--- config.mk ---
export PLATFORM = ihp-sg13g2
export DESIGN_NAME = cache_ctrl_burst
export DESIGN_NICKNAME = d
export VERILOG_FILES = /design/src/rtl/cache_ctrl_burst.sv
export SDC_FILE = /design/constraint.sdc
export NUM_CORES = 1
export LEC_CHECK = 0
export BUFFER_PORTS_ARGS = -buffer_cell sg13g2_buf_2
export CAP_MARGIN = 25
export CORE_ASPECT_RATIO = 1.1
export CORE_MARGIN = 30
export CORE_UTILIZATION = 25
export CTS_CLUSTER_SIZE = 8
export DETAILED_ROUTE_END_ITERATION = 6
export PLACE_DENSITY_LB_ADDON = 0.2
export SYNTH_ARGS = -nofsm -noshare
export SYNTH_HDL_FRONTEND = slang
export SYNTH_SLANG_ARGS = --single-unit
--- constraint.sdc ---
create_clock -name Clk -period 1.7 [get_ports Clk]
set_input_delay 0.17 -clock Clk [delete_from_list [all_inputs] [get_ports Clk]]
set_output_delay 0.17 -clock Clk [all_outputs]
set_load 0.1 [all_outputs]
--- src/rtl/cache_ctrl_burst.sv ---
// Write-back direct-mapped cache controller with multi-word line fill/writeback and saturating stats.
// Optional macro WRITE_ALLOCATE_EN: clean write misses fill the line and complete as a cache write.
module cache_ctrl_burst #(
  parameter int WORDS      = 4,
  parameter int READ_WAIT  = 4,
  parameter int WRITE_WAIT = 6,
  parameter int STAT_W     = 16
) (
  input  logic                                          Clk,
  input  logic                                          ResetN,
  input  logic                                          DStrobe,
  input  logic                                          DRW,
  output logic                                          DReady,
  input  logic                                          Match,
  input  logic                                          Valid,
  input  logic                                          Dirty,
  output logic                                          Write,
  output logic                                          DirtyValue,
  output logic [((WORDS > 1) ? $clog2(WORDS) : 1)-1:0]  WordSel,
  output logic                                          MStrobe,
  output logic                                          MRW,
  output logic                                          MAddrSelect,
  output logic                                          MDataSelect,
  output logic                                          DDataSelect,
  output logic                                          MDataOE,
  output logic                                          DDataOE,
  output logic [STAT_W-1:0]                             StatReadHit,
  output logic [STAT_W-1:0]                             StatReadMiss,
  output logic [STAT_W-1:0]                             StatWriteHit,
  output logic [STAT_W-1:0]                             StatWriteMiss,
  output logic [STAT_W-1:0]                             StatWriteBack
);

  localparam int WW   = (WORDS > 1) ? $clog2(WORDS) : 1;
  localparam int MAXW = (READ_WAIT > WRITE_WAIT) ? READ_WAIT : WRITE_WAIT;
  localparam int CW   = $clog2(MAXW + 1);
  localparam logic [WW-1:0] LAST_WORD = WW'(WORDS - 1);
  localparam logic [CW-1:0] RD_LOAD   = CW'(READ_WAIT - 1);
  localparam logic [CW-1:0] WR_LOAD   = CW'(WRITE_WAIT - 1);

  typedef enum logic [3:0] {
    IDLE      = 4'd0,
    LOOKUP    = 4'd1,
    WB_REQ    = 4'd2,
    WB_WAIT   = 4'd3,
    FILL_REQ  = 4'd4,
    FILL_WAIT = 4'd5,
    FILL_DATA = 4'd6,
    RD_DONE   = 4'd7,
    WR_HIT    = 4'd8,
    WM_REQ    = 4'd9,
    WM_WAIT   = 4'd10,
    WR_DONE   = 4'd11
  } state_t;

  state_t          state_r, state_s;
  logic [WW-1:0]   word_r, word_s;
  logic [CW-1:0]   wait_r, wait_s;
  logic            drw_r, drw_s;
  logic            inc_rh_s, inc_rm_s, inc_wh_s, inc_wm_s, inc_wb_s;
  logic [STAT_W-1:0] stat_rh_r, stat_rm_r, stat_wh_r, stat_wm_r, stat_wb_r;

  function automatic logic [STAT_W-1:0] sat_inc(input logic [STAT_W-1:0] v);
    if (&v) begin
      return v;
    end else begin
      return v + STAT_W'(1);
    end
  endfunction

  // Next-state, counter updates and state-decoded outputs.
  always_comb begin
    state_s     = state_r;
    word_s      = word_r;
    wait_s      = wait_r;
    drw_s       = drw_r;
    inc_rh_s    = 1'b0;
    inc_rm_s    = 1'b0;
    inc_wh_s    = 1'b0;
    inc_wm_s    = 1'b0;
    inc_wb_s    = 1'b0;
    DReady      = 1'b0;
    Write       = 1'b0;
    DirtyValue  = 1'b0;
    WordSel     = '0;
    MStrobe     = 1'b0;
    MRW         = 1'b0;
    MAddrSelect = 1'b0;
    MDataSelect = 1'b0;
    DDataSelect = 1'b0;
    MDataOE     = 1'b0;
    DDataOE     = 1'b0;
    case (state_r)
      IDLE: begin
        if (DStrobe) begin
          state_s = LOOKUP;
          drw_s   = DRW;
        end else begin
          state_s = IDLE;
        end
      end
      LOOKUP: begin
        DDataOE = drw_r;
        if (Match && Valid) begin
          if (drw_r) begin
            DReady   = 1'b1;
            inc_rh_s = 1'b1;
            state_s  = IDLE;
          end else begin
            inc_wh_s = 1'b1;
            state_s  = WR_HIT;
          end
        end else begin
          inc_rm_s = drw_r;
          inc_wm_s = ~drw_r;
          word_s   = '0;
          if (Valid && Dirty) begin
            inc_wb_s = 1'b1;
            state_s  = WB_REQ;
          end else if (drw_r) begin
            state_s = FILL_REQ;
          end else begin
`ifdef WRITE_ALLOCATE_EN
            state_s = FILL_REQ;
`else
            state_s = WM_REQ;
`endif
          end
        end
      end
      WB_REQ, WB_WAIT: begin
        MAddrSelect = 1'b1;
        MDataSelect = 1'b1;
        MDataOE     = 1'b1;
        WordSel     = word_r;
        if (state_r == WB_REQ) begin
          MStrobe = 1'b1;
          wait_s  = WR_LOAD;
        end else begin
          wait_s = wait_r - CW'(1);
        end
        // A zero load value (single-cycle write) advances straight from the request.
        if ((state_r == WB_REQ && WR_LOAD == '0) ||
            (state_r == WB_WAIT && wait_r == CW'(1))) begin
          if (word_r == LAST_WORD) begin
            word_s  = '0;
            state_s = FILL_REQ;
          end else begin
            word_s  = word_r + WW'(1);
            state_s = WB_REQ;
          end
        end else begin
          state_s = WB_WAIT;
        end
      end
      FILL_REQ: begin
        MStrobe = 1'b1;
        MRW     = 1'b1;
        WordSel = word_r;
        wait_s  = RD_LOAD;
        if (RD_LOAD == '0) begin
          state_s = FILL_DATA;
        end else begin
          state_s = FILL_WAIT;
        end
      end
      FILL_WAIT: begin
        MRW     = 1'b1;
        WordSel = word_r;
        wait_s  = wait_r - CW'(1);
        if (wait_r == CW'(1)) begin
          state_s = FILL_DATA;
        end else begin
          state_s = FILL_WAIT;
        end
      end
      FILL_DATA: begin
        Write       = 1'b1;
        DDataSelect = 1'b1;
        MRW         = 1'b1;
        WordSel     = word_r;
        if (word_r == LAST_WORD) begin
          word_s  = '0;
          state_s = drw_r ? RD_DONE : WR_HIT;
        end else begin
          word_s  = word_r + WW'(1);
          state_s = FILL_REQ;
        end
      end
      RD_DONE: begin
        DReady  = 1'b1;
        DDataOE = 1'b1;
        state_s = IDLE;
      end
      WR_HIT: begin
        Write      = 1'b1;
        DirtyValue = 1'b1;
        DReady     = 1'b1;
        state_s    = IDLE;
      end
      WM_REQ: begin
        MStrobe = 1'b1;
        MDataOE = 1'b1;
        wait_s  = WR_LOAD;
        if (WR_LOAD == '0) begin
          state_s = WR_DONE;
        end else begin
          state_s = WM_WAIT;
        end
      end
      WM_WAIT: begin
        MDataOE = 1'b1;
        wait_s  = wait_r - CW'(1);
        if (wait_r == CW'(1)) begin
          state_s = WR_DONE;
        end else begin
          state_s = WM_WAIT;
        end
      end
      WR_DONE: begin
        DReady  = 1'b1;
        state_s = IDLE;
      end
      default: begin
        state_s = IDLE;
        word_s  = '0;
        wait_s  = '0;
      end
    endcase
  end

  // FSM state, word/wait counters and latched CPU direction.
  always_ff @(posedge Clk or negedge ResetN) begin
    if (!ResetN) begin
      state_r <= IDLE;
      word_r  <= '0;
      wait_r  <= '0;
      drw_r   <= 1'b0;
    end else begin
      state_r <= state_s;
      word_r  <= word_s;
      wait_r  <= wait_s;
      drw_r   <= drw_s;
    end
  end

  // Saturating event counters.
  always_ff @(posedge Clk or negedge ResetN) begin
    if (!ResetN) begin
      stat_rh_r <= '0;
      stat_rm_r <= '0;
      stat_wh_r <= '0;
      stat_wm_r <= '0;
      stat_wb_r <= '0;
    end else begin
      stat_rh_r <= inc_rh_s ? sat_inc(stat_rh_r) : stat_rh_r;
      stat_rm_r <= inc_rm_s ? sat_inc(stat_rm_r) : stat_rm_r;
      stat_wh_r <= inc_wh_s ? sat_inc(stat_wh_r) : stat_wh_r;
      stat_wm_r <= inc_wm_s ? sat_inc(stat_wm_r) : stat_wm_r;
      stat_wb_r <= inc_wb_s ? sat_inc(stat_wb_r) : stat_wb_r;
    end
  end

  assign StatReadHit   = stat_rh_r;
  assign StatReadMiss  = stat_rm_r;
  assign StatWriteHit  = stat_wh_r;
  assign StatWriteMiss = stat_wm_r;
  assign StatWriteBack = stat_wb_r;

endmodule

--- ihp-sg13g2_excerpts/config.mk ---
# Excerpt of ihp-sg13g2/config.mk
# The design's config.mk overrides what is set with ?=.
export DONT_USE_CELLS += \
sg13g2_lgcp_1 \
sg13g2_sighold \
sg13g2_slgcp_1 \
sg13g2_dfrbp_2
export CORE_MARGIN ?= 17.5
export PLACE_DENSITY ?= 0.65
export MIN_ROUTING_LAYER    ?= Metal2
export MAX_ROUTING_LAYER    ?= Metal5
--- ihp-sg13g2_excerpts/tech.lef ---
# Excerpt of ihp-sg13g2/lef/sg13g2_tech.lef
LAYER Metal2
  TYPE ROUTING ;
  DIRECTION VERTICAL ;
  PITCH 0.48 ;
  WIDTH 0.20 ;
END Metal2
LAYER Metal3
  TYPE ROUTING ;
  DIRECTION HORIZONTAL ;
  PITCH 0.42 ;
  WIDTH 0.20 ;
END Metal3
LAYER Metal4
  TYPE ROUTING ;
  DIRECTION VERTICAL ;
  PITCH 0.48 ;
  WIDTH 0.20 ;
END Metal4
LAYER Metal5
  TYPE ROUTING ;
  DIRECTION HORIZONTAL ;
  PITCH 0.42 ;
  WIDTH 0.20 ;
END Metal5
# Excerpt of ihp-sg13g2/lef/sg13g2_stdcell.lef
SITE CoreSite
  CLASS CORE ;
  SIZE 0.48 BY 3.78 ;
END CoreSite
--- ihp-sg13g2_excerpts/setRC.tcl ---
# Excerpt of ihp-sg13g2/setRC.tcl
# Resistance in kohm and capacitance in pF, per um of wire. Final timing uses extracted values instead.
set_layer_rc -layer Metal2 -resistance 2.53519E-03 -capacitance 1.69121E-04
set_layer_rc -layer Metal3 -resistance 1.54329E-03 -capacitance 1.82832E-04
set_layer_rc -layer Metal4 -resistance 6.31424E-04 -capacitance 1.66454E-04
set_layer_rc -layer Metal5 -resistance 6.84051E-04 -capacitance 8.57431E-05
set_wire_rc -signal -resistance 2.07259E-03 -capacitance 1.73072E-04
set_wire_rc -clock -resistance 2.48603E-03 -capacitance 1.44812E-04
--- ihp-sg13g2_excerpts/cells.lib ---
/* An excerpt, not the whole library; the values are those that the flow read. It holds, for a
   selection of cell families, the type with the most total area after synthesis of run 1. Some
   cells of the worst setup path after synthesis of run 1 are included. Some of that path's arcs
   have their delay table, with only the index points near the path's slews and loads. The other
   tables are samples, cut to their first index points. Everything else is left out. */
/* ihp-sg13g2/lib/sg13g2_stdcell_typ_1p20V_25C.lib */
library (sg13g2_stdcell_typ_1p20V_25C) {
  delay_model : table_lookup;
  capacitive_load_unit (1,pf);
  leakage_power_unit : "1pW";
  time_unit : "1ns";
  voltage_unit : "1V";
  nom_temperature : 25;
  nom_voltage : 1.2;
  operating_conditions (sg13g2_stdcell_typ_1p20V_25C) {
    process : 1;
    temperature : 25;
    voltage : 1.2;
  }
  lu_table_template (TIMING_DELAY_7x7ds1) {
    variable_1 : input_net_transition;
    variable_2 : total_output_net_capacitance;
  }
  power_lut_template (passive_POWER_7x1ds1) {
    variable_1 : input_transition_time;
  }
  cell (sg13g2_a21oi_1) {
    area : 9.072;
    cell_leakage_power : 114.477;
    pin (Y) {
      direction : "output";
      function : "!((A1*A2)+B1)";
    }
    pin (A1) {
      direction : "input";
      capacitance : 0.00301392;
    }
    pin (A2) {
      direction : "input";
      capacitance : 0.00304949;
    }
    pin (B1) {
      direction : "input";
      capacitance : 0.00287829;
    }
  }
  cell (sg13g2_buf_2) {
    area : 9.072;
    pin (X) {
      direction : "output";
      function : "A";
      timing () {
        related_pin : "A";
        timing_sense : positive_unate;
        timing_type : combinational;
        cell_fall (TIMING_DELAY_7x7ds1) {
          index_1 ("0.0186, 0.0966, 0.174");
          index_2 ("0.001, 0.0468");
          values ( \
            "0.0610477, 0.122568", \
            "0.0973287, 0.160149", \
            "0.121182, 0.185907" \
          );
        }
      }
    }
    pin (A) {
      direction : "input";
      capacitance : 0.00261926;
    }
  }
  cell (sg13g2_dfrbpq_1) {
    area : 48.9888;
    cell_leakage_power : 510.516;
    pin (Q) {
      direction : "output";
      function : "IQ";
      timing () {
        related_pin : "CLK";
        timing_sense : non_unate;
        timing_type : rising_edge;
        cell_fall (TIMING_DELAY_7x7ds1) {
          index_1 ("0.0186, 0.0966, 0.174");
          index_2 ("0.001, 0.0234");
          values ( \
            "0.154285, 0.209118", \
            "0.191894, 0.246853", \
            "0.217177, 0.272107" \
          );
        }
      }
    }
    pin (CLK) {
      direction : "input";
      capacitance : 0.00276968;
      internal_power () {
        rise_power (passive_POWER_7x1ds1) {
          index_1 ("0.0186, 0.0966, 0.174");
          values ( \
            "0.0110468, 0.0106605, 0.0106869" \
          );
        }
      }
    }
    pin (D) {
      direction : "input";
      capacitance : 0.00141962;
    }
    pin (RESET_B) {
      direction : "input";
      capacitance : 0.00508666;
    }
    ff (IQ,IQN) {
      clear : "RESET_B'";
      clocked_on : "CLK";
      next_state : "D";
    }
  }
  cell (sg13g2_nand2_1) {
    area : 7.2576;
    cell_leakage_power : 81.2456;
    pin (Y) {
      direction : "output";
      function : "!(A*B)";
    }
    pin (A) {
      direction : "input";
      capacitance : 0.00288593;
    }
    pin (B) {
      direction : "input";
      capacitance : 0.00297812;
    }
  }
  cell (sg13g2_nor3_1) {
    area : 9.072;
    pin (Y) {
      direction : "output";
      function : "!(A+B+C)";
      timing () {
        related_pin : "C";
        timing_sense : negative_unate;
        timing_type : combinational;
        cell_rise (TIMING_DELAY_7x7ds1) {
          index_1 ("0.0186, 0.0966");
          index_2 ("0.039, 0.0648, 0.108, 0.18");
          values ( \
            "0.392517, 0.618077, 0.995398, 1.62475", \
            "0.42247, 0.648649, 1.02742, 1.6559" \
          );
        }
      }
    }
    pin (A) {
      direction : "input";
      capacitance : 0.00301098;
    }
    pin (B) {
      direction : "input";
      capacitance : 0.00302226;
    }
    pin (C) {
      direction : "input";
      capacitance : 0.00289876;
    }
  }
  cell (sg13g2_or2_1) {
    area : 9.072;
    pin (X) {
      direction : "output";
      function : "(A+B)";
      timing () {
        related_pin : "B";
        timing_sense : positive_unate;
        timing_type : combinational;
        cell_fall (TIMING_DELAY_7x7ds1) {
          index_1 ("0.0186, 0.0966");
          index_2 ("0.001, 0.0234, 0.039");
          values ( \
            "0.0860163, 0.150795, 0.186651", \
            "0.117977, 0.183621, 0.219802" \
          );
        }
      }
    }
    pin (A) {
      direction : "input";
      capacitance : 0.00246875;
    }
    pin (B) {
      direction : "input";
      capacitance : 0.00229712;
    }
  }
  cell (sg13g2_xnor2_1) {
    area : 14.5152;
    cell_leakage_power : 194.767;
    pin (Y) {
      direction : "output";
      function : "!(A^B)";
    }
    pin (A) {
      direction : "input";
      capacitance : 0.00562179;
    }
    pin (B) {
      direction : "input";
      capacitance : 0.00508831;
    }
  }
}
; ---- After elaboration in Yosys (flattened, before gate mapping)
; Index checks and enable logic that the tools add are counted.
[classes]
addsub = 7
n_eq_ne = 15
mux = 42
bitwise = 7
reduce_logical = 26
[op_table]
columns = cell, n
row1 = 16-bit by 1-bit adder with 16-bit output (second input constant), 5
row2 = 16-bit AND reduction, 5
row3 = 4-bit case mux with 8 select lines, 1
row4 = 4-bit two-way mux, 7
row5 = 1-bit two-way mux, 22
row6 = 4-bit by 3-bit == test with 1-bit output (second input constant), 4
row7 = 4-bit == test (second input constant), 4
row8 = 3-bit case mux with 5 select lines, 1
row9 = 2-bit AND reduction, 6
row10 = 2-bit two-way mux, 5
row11 = 4-bit by 2-bit == test with 1-bit output (second input constant), 2
row12 = 2-bit case mux with 4 select lines, 1
row13 = 2-bit OR reduction, 4
row14 = 8-bit OR reduction, 1
row15 = 1-bit NOT, 7
row16 = 3-bit two-way mux, 2
row17 = 1-bit case mux with 2 select lines, 3
row18 = 3-bit OR reduction, 2
row19 = 6-bit OR reduction, 1
row20 = 5-bit OR reduction, 1
row21 = 4-bit by 1-bit == test with 1-bit output (second input constant), 1
row22 = 4-bit logical NOT, 1
row23 = 2-bit inequality test (second input constant), 2
row24 = 4-bit OR reduction, 1
row25 = other kinds (6), 8
[totals]
reg_bits = 90

; ---- Depth between registers and ports, before layout
; Gate-level depths: netlist of run 1.
[depth]
depth_word = 5
mapped_depth = 8
depth_no_buf = 6

; ---- Least setup slack after synthesis of run 1
; No wires, ideal clock.
[synth_timing]
kind = reg-to-output
start = register state_r[1]
end = output port Write
arrival_time_ps = 1872
t_required_ps = 1530
slack_ps = -342
path_stages_with_launch = 5
n_path_buf = 1
cell_sequence = dfrbpq_1 > or2_1 > buf_2 > nor3_1 > or2_1
[synth_via]
elab_chain_len = 3
word_cells_on_any_way = 4
classes_between = 2 x eq/ne / 1 x mux / 1 x reduce/logical
[synth_rtl]
columns = item, line
row1 = "start, declared", 56  ; state_t state_r, state_s;
row2 = "start signal, assigned", 240  ; state_r <= state_s;
row3 = 4-bit == test or 4-bit by 3-bit == test with 1-bit output (tied branches), 93  ; case (state_r)
row4 = 2-bit OR reduction (no source line) *, n/a
row5 = 1-bit two-way mux *, 93
row6 = "end, declared", 17  ; output logic Write,
; Every way passes the cells marked *; elsewhere a longest branch is shown, timed or not.

; ---- Final worst setup path of run 1
[layout_timing]
start = register state_r[1]
end = output port MRW
[layout_via]
elab_chain_len = 3
word_cells_on_any_way = 5
classes_between = 3 x eq/ne / 1 x mux / 1 x reduce/logical
[layout_rtl]
columns = item, line
row1 = 4-bit by 3-bit == test with 1-bit output, 93
row2 = 3-bit OR reduction (no source line) *, n/a
row3 = 1-bit two-way mux *, 93
row4 = "end, declared", 21  ; output logic MRW,
; Marked as above.

; ---- Use of the excerpt's cells after synthesis of run 1
[synth_cell_usage]
columns = lib_cell, n, area_um2
row1 = dfrbpq_1, 90, 4409.0
row2 = nand2_1, 54, 391.9
row3 = a21oi_1, 41, 372.0
row4 = xnor2_1, 25, 362.9
row5 = nor3_1, 10, 90.7
row6 = or2_1, 9, 81.6
row7 = buf_2, 4, 36.3
row8 = types not in the excerpt (25), 281, 2886.5
row9 = all cells, 514, 8630.9

; ---- Slew, load and delay along the worst setup path after synthesis of run 1
; No wires, ideal clock.
[synth_launch]
kind = reg-to-output
launch_clock_arrival_ns = 0.0000
[synth_path_arcs]
columns = lib_cell, arc, edges, input_slew_ns, load_pF, cell_delay_ns, out_arrival_ns
row1 = dfrbpq_1, CLK to Q, rise to fall, 0.0000, 0.0125, 0.1734, 0.1734
row2 = or2_1, B to X, fall to fall, 0.0474, 0.0026, 0.1024, 0.2758
row3 = buf_2, A to X, fall to fall, 0.0273, 0.0292, 0.1030, 0.3788
row4 = nor3_1, C to Y, fall to rise, 0.0566, 0.1024, 0.9616, 1.3404
row5 = or2_1, B to X, rise to rise, 1.2747, 0.1000, 0.5320, 1.8724
[synth_capture]
arrival_time_ns = 1.8724
t_required_ns = 1.5300
slack_ns = -0.3424

==> flow_summary.json, run 1 <==
{
  "status": "finished with violations",
  "violations": "max-fanout violations",
  "final_hold_viol_count": 0,
  "power_frac_comb": 0.307,
  "yosysMostFrequentCell": "dfrbpq_1",
  "htreeDepth": 4,
  "path_max_fanout": 8,
  "rr_endpoint": "StatWriteHit[12]",
  "cts_sinks": 90,
  "setup_tns_ns": 0,
  "worst_ep_arrival_time_ns": 1.41,
  "core-area_mm2": 0.0341,
  "wl_per_cell_um": 30.6,
  "drt_iter0_drc": 151,
  "cts_setup_buffers": 0,
  "insertedDiodeCount": 0,
  "clk_pin_slew_worst_paths_ns": 0.03,
  "multi_input_area_mm2": 0.00388,
  "hold_path_class": "in -> reg",
  "fill_cells": 2263,
  "via_per_inst": 6.24,
  "final_util": 0.306,
  "yosys_most_used_dff": "dfrbpq_1",
  "r2r_start": "state_r[0]",
  "crit_top_cell": "buf_1",
  "first_global_vias": 4125,
  "min_to": "drw_r",
  "drt_pass1_iterations": 6,
  "slew_headroom": 0.866,
  "leakagePower_nw": 1530,
  "p_int_mw": 5.33,
  "synth-seq-cells": 90,
  "track_usage": 0.0435,
  "maxCapViolations": 0,
  "syn_inst": 514,
  "worstSetupPathType": "reg -> out",
  "pin_count": 99,
  "fin_worst_skew_ns": 0.0250,
  "synth_cell_types": 32,
  "netlist_area_mm2": 0.00863,
  "worstRegToRegCells": 6,
  "seq_power_share": 0.432,
  "drv_slew": 0,
  "yosysSeqAreaShare": 0.511,
  "dpl-instance-area_mm2": 0.00957,
  "final_area_mm2": 0.0104,
  "slowest_delay_ns": 0.21,
  "vias": 4016,
  "setup_viol": 0,
  "ir_worst_vdd_mv": 6.73,
  "io_buffers": 98,
  "finalNetCount": 647,
  "grt_max_degree": 17,
  "drive_gt1_frac": 0.208,
  "synth_top_area_frac": 0.511,
  "fin_crit_sh": 0.928,
  "fmax_ghz": 0.634,
  "rsz0062_at_grt": "true",
  "hp-start": "DStrobe",
  "antenna_found_initial": 0,
  "nWellTaps": 0,
  "ys.warnings.count": 1,
  "p_sw_mw": 2.74,
  "crit_chain": "buf_1 -> buf_1 -> nand2_1 -> nand3_1 -> inv_1 -> buf_4",
  "die_x_um": 237,
  "areaGrowthSynthToFinish_pct": 20.9,
  "place_worst_setup_slack_ns": 0.178,
  "syn_nets": 521,
  "cts_root_buf": "buf_8",
  "final-seq-area_mm2": 0.00441,
  "yosys-top-cells-count": "dfrbpq_1, nand2_1, a21oi_1",
  "worst_slack_ns": 0.122,
  "die_y_um": 255,
  "wl_metal3_um": 9240,
  "avgSynthCellArea_um2": 16.8,
  "r2r_slack_ns": 0.20,
  "p_sw_frac": 0.340,
  "end_kind": "output port",
  "dieArea_mm2": 0.0604,
  "cts-buffers-inserted": 17,
  "drc": 0,
  "start_kind": "flip-flop",
  "initial_core_util": 0.253,
  "powerDensity_mw_per_mm2": 774,
  "synth_top_area_cell": "dfrbpq_1",
  "clkPwrFrac": 0.262,
  "tightest_slew_ns": 0.336,
  "cpMaxStageDelayCell": "buf_4",
  "holdPathStages": 3,
  "cp_data_required_time_ns": 1.53,
  "cts_tree": "built",
  "drv_fanout": 1,
  "drtAntennaViolNets": 0,
  "rows": 51,
  "synthTopCellsByArea": "dfrbpq_1, nand2_1, a21oi_1",
  "grt_overflow": 0,
  "wl_metal4_um": 129,
  "post-route-min-period_ns": 1.58,
  "gp_congestion": 0.531,
  "hpwlAfterDp_um": 15600,
  "insertion_delay_ns": 0.31,
  "grt_pass1_wl_um": 29100,
  "wl_metal2_um": 10300,
  "power.total_mw": 8.08,
  "clock_path_buffers": 2,
  "wirelength_um": 19700
}
[kinds of logic (layout without fill, tap and decap cells)]
family | after synthesis | in the layout | share of synthesized area
and+or+nand+nor | 243 | 243 | 0.264
DFF | 90 | 90 | 0.511
AOI/OAI and AO/OA | 81 | 81 | 0.0897
buffers and inverters | 49 | 179 | 0.0423
xor gates and xnor gates | 34 | 34 | 0.0572
muxes | 17 | 17 | 0.0357
[metrics by stage]
step	hold WS, ns	std cells
after CTS	0.0643	643
after global routing	0.0700	644
after global placement	0.284	620
final	0.129	644
after floorplan	0.267	514
after detailed placement	0.287	620
[registers in the layout, summed over array words and instances, names as in the netlist, 2 cells and up]
| register | flops |
|---|---|
| word_r | 2 |
| state_r | 4 |
| StatReadHit | 16 |
| StatWriteBack | 16 |
| wait_r | 3 |
| StatWriteHit | 16 |
| StatWriteMiss | 16 |
| StatReadMiss | 16 |
[layout by cell type, fill, tap and decap left out, types with 5 or more instances in the layout]
cell / n
a21oi_1: 41
a22oi_1: 5
and2_1: 12
and4_1: 10
buf_1: 28
buf_16: 16
buf_2: 95
buf_8: 5
dfrbpq_1: 90
inv_1: 28
mux2_1: 17
nand2_1: 52
nand2b_1: 15
nand3_1: 28
nand4_1: 28
nor2_1: 39
nor2b_1: 9
nor3_1: 9
nor4_1: 10
nor4_2: 6
o21ai_1: 28
or2_1: 9
xnor2_1: 25
xor2_1: 9
[critical path: cells and delay by family, from the launching register on]
kind	cells	cell delay (ns)
AND/OR/NAND/NOR	2	0.23
buffers and inverters	4	0.67
flip-flops	1	0.19
[power groups by stage]
stage	registers [mW]	clock network [mW]	logic, mW
global route	3.53	2.26	2.63
finish	3.49	2.11	2.48
floorplan	4.09	0	1.27
detailed placement	3.52	0	2.42
global placement	3.51	0	2.41
CTS	3.49	2.17	2.42
[metal layers]
metal | global-route usage | share of wire
Metal3 | 0.0741 | 0.47
Metal4 | 0 | 0.0066
Metal5 | 0 | 0
Metal2 | 0.102 | 0.52
[worst max-delay path by stage]
stage,startpoint,end,slack (ns),cells after the start
floorplan,StatWriteHit[2],StatWriteHit[14],0.15,6
global placement,Match,StatWriteHit[12],0.22,7
detailed placement,Match,StatWriteHit[12],0.18,7
CTS,state_r[3],DReady,0.007,7
global route,state_r[3],DReady,-0.04,7
finish,state_r[1],MRW,0.12,6
[cell type report]
cell class	count	share of cell area
Sequential cell	90	0.423
Multi-Input combinational cell	375	0.371
Timing Repair Buffer	132	0.118
Clock buffer	17	0.0718
Inverter	24	0.0129
Clock inverter	6	0.00313
[timing repair]
item | CTS | global route
hold buffers | 0 | 1
hold endpoints to repair | 0 | 1
pin swaps | 0 | 1
gates resized for setup | 1 | 14
endpoints found under the setup margin | 1 | 9
(Power assumes the default switching activity.)
==> run 2, diff against run 1 <==
--- a/config.mk
+++ b/config.mk
@@ -10,6 +10,7 @@
 export CORE_ASPECT_RATIO = 1.1
 export CORE_MARGIN = 30
 export CORE_UTILIZATION = 25
+export CTS_BUF_LIST = sg13g2_buf_2
 export CTS_CLUSTER_SIZE = 8
 export DETAILED_ROUTE_END_ITERATION = 6
 export PLACE_DENSITY_LB_ADDON = 0.2
==> flow_summary.json, run 2 (synthesis gave the netlist of run 1 again) <==
{
  "pin_count": 99,
  "drv_slew": 0,
  "post-route-min-period_ns": 1.54,
  "rows": 51,
  "areaGrowthSynthToFinish_pct": 15.2,
  "powerDensity_mw_per_mm2": 672,
  "layout.cells.non_filler": 650,
  "cpMaxStageDelayCell": "dfrbpq_1",
  "clock_path_buffers": 2,
  "drv_fanout": 1,
  "core-area_mm2": 0.0341,
  "setup_viol": 0,
  "cts_sinks": 90,
  "final_cell_mix": "buf_2, dfrbpq_1, nand2_1",
  "gp_congestion": 0.531,
  "cts_tree": "built",
  "rsz0062_at_grt": "false",
  "grtUsagemetal3": 0.0745,
  "path_max_fanout": 7,
  "track_usage": 0.0434,
  "metal2_usage": 0.102,
  "crit_top_cell": "buf_2",
  "grt_overflow": 0,
  "slew_headroom": 0.864,
  "worstSetupPathType": "reg -> out",
  "status": "finished with violations",
  "violations": "max-fanout violations",
  "cts_root_buf": "buf_2",
  "htreeDepth": 4,
  "initial_core_util": 0.253,
  "wl_per_cell_um": 30.4,
  "fin_worst_skew_ns": 0.0243,
  "final_common_cell": "buf_2",
  "start_kind": "flip-flop",
  "maxCapViolations": 0,
  "clk_pin_slew_worst_paths_ns": 0.08,
  "end_kind": "output port",
  "first_global_vias": 4128,
  "grt_pass1_wl_um": 29000,
  "tightest_slew_ns": 0.341,
  "crit_chain": "buf_2 -> buf_2 -> nor2_1 -> nand2_2 -> inv_2 -> buf_4",
  "hold_path_class": "in -> reg",
  "insertion_delay_ns": 0.37,
  "ir_worst_vdd_mv": 6.29,
  "cts-buffers-inserted": 17,
  "drc": 0,
  "drive_gt1_frac": 0.218,
  "die_y_um": 255,
  "grt.busiest_layer": "Metal2",
  "drt_iter0_drc": 163,
  "final_hold_viol_count": 0,
  "cp_data_required_time_ns": 1.53,
  "via_per_inst": 6.18,
  "slowest_delay_ns": 0.22,
  "hpwlAfterDp_um": 15600,
  "fin_crit_sh": 0.906,
  "leakagePower_nw": 1550,
  "metal4_usage": 0,
  "io_buffers": 98,
  "finalNetCount": 653,
  "holdWs_ns": 0.151,
  "nWellTaps": 0,
  "drtAntennaViolNets": 0,
  "drt_pass1_iterations": 4,
  "insertedDiodeCount": 0,
  "r2r_slack_ns": 0.17,
  "grt_max_degree": 17,
  "fmax_ghz": 0.649,
  "vias": 4020,
  "wirelength_um": 19700,
  "dp.cells": 620,
  "worst_ep_arrival_time_ns": 1.37,
  "dieArea_mm2": 0.0604,
  "antenna_found_initial": 0,
  "die_x_um": 237
}
## run 2: changes by cell type in the layout (fill, tap and decap cells not counted), sizes merged
cell         change
buf              +5
dlygate4sd3      +1
## run 2: worst paths after layout
kind / start / endpoint / cells after the start
max in group asynchronous: ResetN / StatReadHit[0] / 3
setup reg to reg: state_r[0] / StatWriteHit[12] / 6
min in group asynchronous: ResetN / StatWriteHit[4] / 2
setup / recovery: state_r[2] / MAddrSelect / 6
hold reg to reg: StatReadMiss[3] / StatReadMiss[3] / 1
hold / removal: Valid / state_r[0] / 4
## run 2: worst max-delay path: cells and delay by family (launching register included)
family / cells / cell delay, ns
buffers and inverters: 4 / 0.55
AND/OR/NAND/NOR: 2 / 0.24
flip-flops: 1 / 0.22
## run 2: area by class of cell
cell class | instances | area (um^2)
Clock buffer | 17 | 154
Clock inverter | 6 | 32.7
Fill cell | 2301 | 24100
Inverter | 24 | 136
Multi-Input combinational cell | 375 | 3880
Sequential cell | 90 | 4410
Timing Repair Buffer | 138 | 1330
## run 2: per-layer routing
| layer | routed length (um) | part of all wire | vias to the layer above |
|---|---|---|---|
| Metal2 | 10300 | 0.52 | 1834 |
| Metal4 | 157 | 0.0080 | 0 |
| Metal5 | 0 | 0 | - |
| Metal1 | - | - | 2135 |
| Metal3 | 9290 | 0.47 | 51 |
## run 2: timing repair
action                                  4_1_cts  5_1_grt
cloned                                        0        0
setup buffers                                 0        5
hold buffers                                  1        1
resized for setup                             8       19
hold endpoints to repair                      1        1
endpoints found under the setup margin        8       11
pin swaps                                     0        1
## run 2: power by group
part / switching, mW / internal (mW)
logic: 1.84 / 0.687
registers: 0.222 / 3.23
clock network: 0.489 / 0.207
## run 2: through the flow
stage                     utilization  setup WS, ns  power, mW  TNS (ns)  area, um^2
after floorplan                     -         0.148       5.36         0        8640
after global placement          0.281         0.219       5.92         0        9570
after detailed placement        0.281         0.178       5.94         0        9570
after CTS                       0.288       -0.0154       6.65   -0.0305        9810
after global routing            0.292       0.00340       6.99         0        9940
final                           0.292         0.159       6.68         0        9940
==> run 3, diff against run 2 <==
--- a/config.mk
+++ b/config.mk
@@ -5,6 +5,7 @@
 export SDC_FILE = /design/constraint.sdc
 export NUM_CORES = 1
 export LEC_CHECK = 0
+export ABC_AREA = 1
 export BUFFER_PORTS_ARGS = -buffer_cell sg13g2_buf_2
 export CAP_MARGIN = 25
 export CORE_ASPECT_RATIO = 1.1
==> flow_summary.json, run 3 <==
{
  "status": "finished with violations",
  "violations": "max-fanout violations",
  "p_sw_frac": 0.380,
  "pin_count": 99,
  "die_y_um": 262,
  "syn_inst": 628,
  "cp_data_required_time_ns": 1.95,
  "drv_slew": 0,
  "htreeDepth": 4,
  "clock_path_buffers": 2,
  "hpwlAfterDp_um": 16700,
  "grt_overflow": 0,
  "synth_top_area_cell": "dfrbpq_1",
  "wirelength_um": 21800,
  "crit_top_cell": "nand2_2",
  "gp_congestion": 0.524,
  "insertedDiodeCount": 0,
  "cpMaxStageDelayCell": "dfrbpq_2",
  "seq_power_share": 0.502,
  "core-area_mm2": 0.0367,
  "track_usage": 0.0452,
  "powerDensity_mw_per_mm2": 598,
  "via_per_inst": 5.36,
  "leakagePower_nw": 1610,
  "fill_cells": 2519,
  "grt_pass1_wl_um": 33000,
  "worst_slack_ns": 0.108,
  "hold_path_class": "in -> reg",
  "worstSetupPathType": "reg -> reg",
  "r2r_start": "StatWriteHit[2]",
  "drtAntennaViolNets": 0,
  "fmax_ghz": 0.628,
  "synth_cell_types": 25,
  "cts_tree": "built",
  "cts_root_buf": "buf_2",
  "worst_ep_arrival_time_ns": 1.84,
  "syn_nets": 635,
  "holdWs_ns": 0.124,
  "synthTopCellsByArea": "dfrbpq_1, nand2_1, nand3_1",
  "setup_viol": 0,
  "metal2_usage": 0.104,
  "drt_pass1_iterations": 4,
  "cts-buffers-inserted": 17,
  "wl_per_cell_um": 25.5,
  "drc": 0,
  "final_cell_mix": "buf_2, nand2_1, nand3_1",
  "first_global_vias": 4764,
  "drt_iter0_drc": 154,
  "crit_chain": "nor2b_2 -> nand2_2 -> nor2b_2 -> nand2_2 -> nor2b_2 -> nand2_2 -> nor2b_2 -> nand4_1 -> buf_2 -> nor2b_2 -> nand3_1 -> buf_4 -> nand2_2 -> buf_8 -> nand2_2 -> nand2_2",
  "dpl-instance-area_mm2": 0.0107,
  "vias": 4573,
  "insertion_delay_ns": 0.37,
  "final_area_mm2": 0.0116,
  "grt.busiest_layer": "Metal2",
  "fin_worst_skew_ns": 0.0169,
  "fin_crit_sh": 0.937,
  "slowest_delay_ns": 0.23,
  "yosys-top-cells-count": "nand2_1, nand3_1, dfrbpq_1",
  "avgSynthCellArea_um2": 14.8,
  "ys.warnings.count": 1,
  "ir_worst_vdd_mv": 9.00,
  "path_max_fanout": 8,
  "finalNetCount": 847,
  "place_worst_setup_slack_ns": -0.0664,
  "clkPwrFrac": 0.119,
  "die_x_um": 244,
  "clk_pin_slew_worst_paths_ns": 0.08,
  "power_frac_comb": 0.380,
  "netlist_area_mm2": 0.00931,
  "antenna_found_initial": 0,
  "rsz0062_at_grt": "true",
  "tightest_slew_ns": 0.373,
  "cts_sinks": 90,
  "p_int_mw": 4.31,
  "drive_gt1_frac": 0.329,
  "slew_headroom": 0.851,
  "rows": 53,
  "grtUsagemetal3": 0.0790,
  "post-route-min-period_ns": 1.59,
  "yosysMostFrequentCell": "nand2_1",
  "metal4_usage": 0,
  "layout.cells.non_filler": 853,
  "end_kind": "flip-flop",
  "start_kind": "flip-flop",
  "initial_core_util": 0.253,
  "areaGrowthSynthToFinish_pct": 24.8,
  "dieArea_mm2": 0.0640,
  "dp.cells": 767,
  "final_util": 0.316,
  "synth_top_area_frac": 0.474,
  "synth-seq-cells": 90,
  "nWellTaps": 0,
  "drv_fanout": 1,
  "hp-start": "Dirty",
  "yosys_most_used_dff": "dfrbpq_1",
  "p_sw_mw": 2.64,
  "final_common_cell": "buf_2",
  "grt_max_degree": 17,
  "io_buffers": 98,
  "yosysSeqAreaShare": 0.474,
  "maxCapViolations": 0,
  "final_hold_viol_count": 0,
  "crit_path_start": "StatWriteHit[2]"
}
[run 3: stage by stage]
| step | power (mW) | TNS [ns] |
|---|---|---|
| after detailed placement | 6.07 | -0.711 |
| after CTS | 6.92 | 0 |
| after floorplan | 5.47 | -6.10 |
| after global placement | 6.08 | -0.228 |
| final | 6.95 | 0 |
| after global routing | 7.32 | -0.741 |
[run 3: cell type report]
class | instances | area (um^2) | area share
repair buffers | 218 | 2060 | 0.177
multi-input cells | 469 | 4590 | 0.395
flip-flops and latches | 90 | 4450 | 0.383
clock inverters | 6 | 32.7 | 0.00281
inverters | 44 | 245 | 0.0211
clock buffers | 26 | 236 | 0.0203
[run 3: worst max-delay path, delay by kind of cell (launching register included)]
| kind | cells | cell delay, ns |
|---|---|---|
| AND/OR/NAND/NOR | 13 | 0.93 |
| buffers and inverters | 3 | 0.30 |
| flip-flops | 1 | 0.23 |
[run 3: power groups by stage]
stage | clock network (mW) | logic, mW | registers [mW]
finish | 0.826 | 2.64 | 3.49
global route | 0.972 | 2.84 | 3.51
CTS | 0.882 | 2.55 | 3.49
detailed placement | 0 | 2.49 | 3.58
global placement | 0 | 2.50 | 3.58
floorplan | 0 | 1.23 | 4.24
[run 3: worst paths after layout]
path                                    end  slack [ns]  cells after the start
max in group asynchronous         word_r[0]        0.76                      4
hold reg to reg                   word_r[0]        0.32                      2
min in group asynchronous   StatWriteHit[5]        0.40                      2
setup / recovery           StatWriteHit[11]        0.11                     16
setup reg to reg           StatWriteHit[11]        0.11                     16
hold / removal                   state_r[2]        0.12                      4
[run 3: kinds of logic after synthesis]
family                    synth area share
buffers and inverters               0.0616
DFF                                  0.474
AOI/OAI and AO/OA                   0.0341
xor gates and xnor gates            0.0873
and+or+nand+nor                      0.343
[run 3: what timing repair did]
item,CTS,global route
hold buffers,1,2
resized for setup,10,45
endpoints found under the hold margin,1,2
setup endpoints to repair,41,81
gates cloned,0,0
pin swaps,3,15
setup buffers,16,39
[run 3: metal layers]
metal / up-vias / wire length (um)
Metal1: 2530 / -
Metal2: 2010 / 11200
Metal3: 33 / 10400
Metal4: 0 / 103
Metal5: - / 0
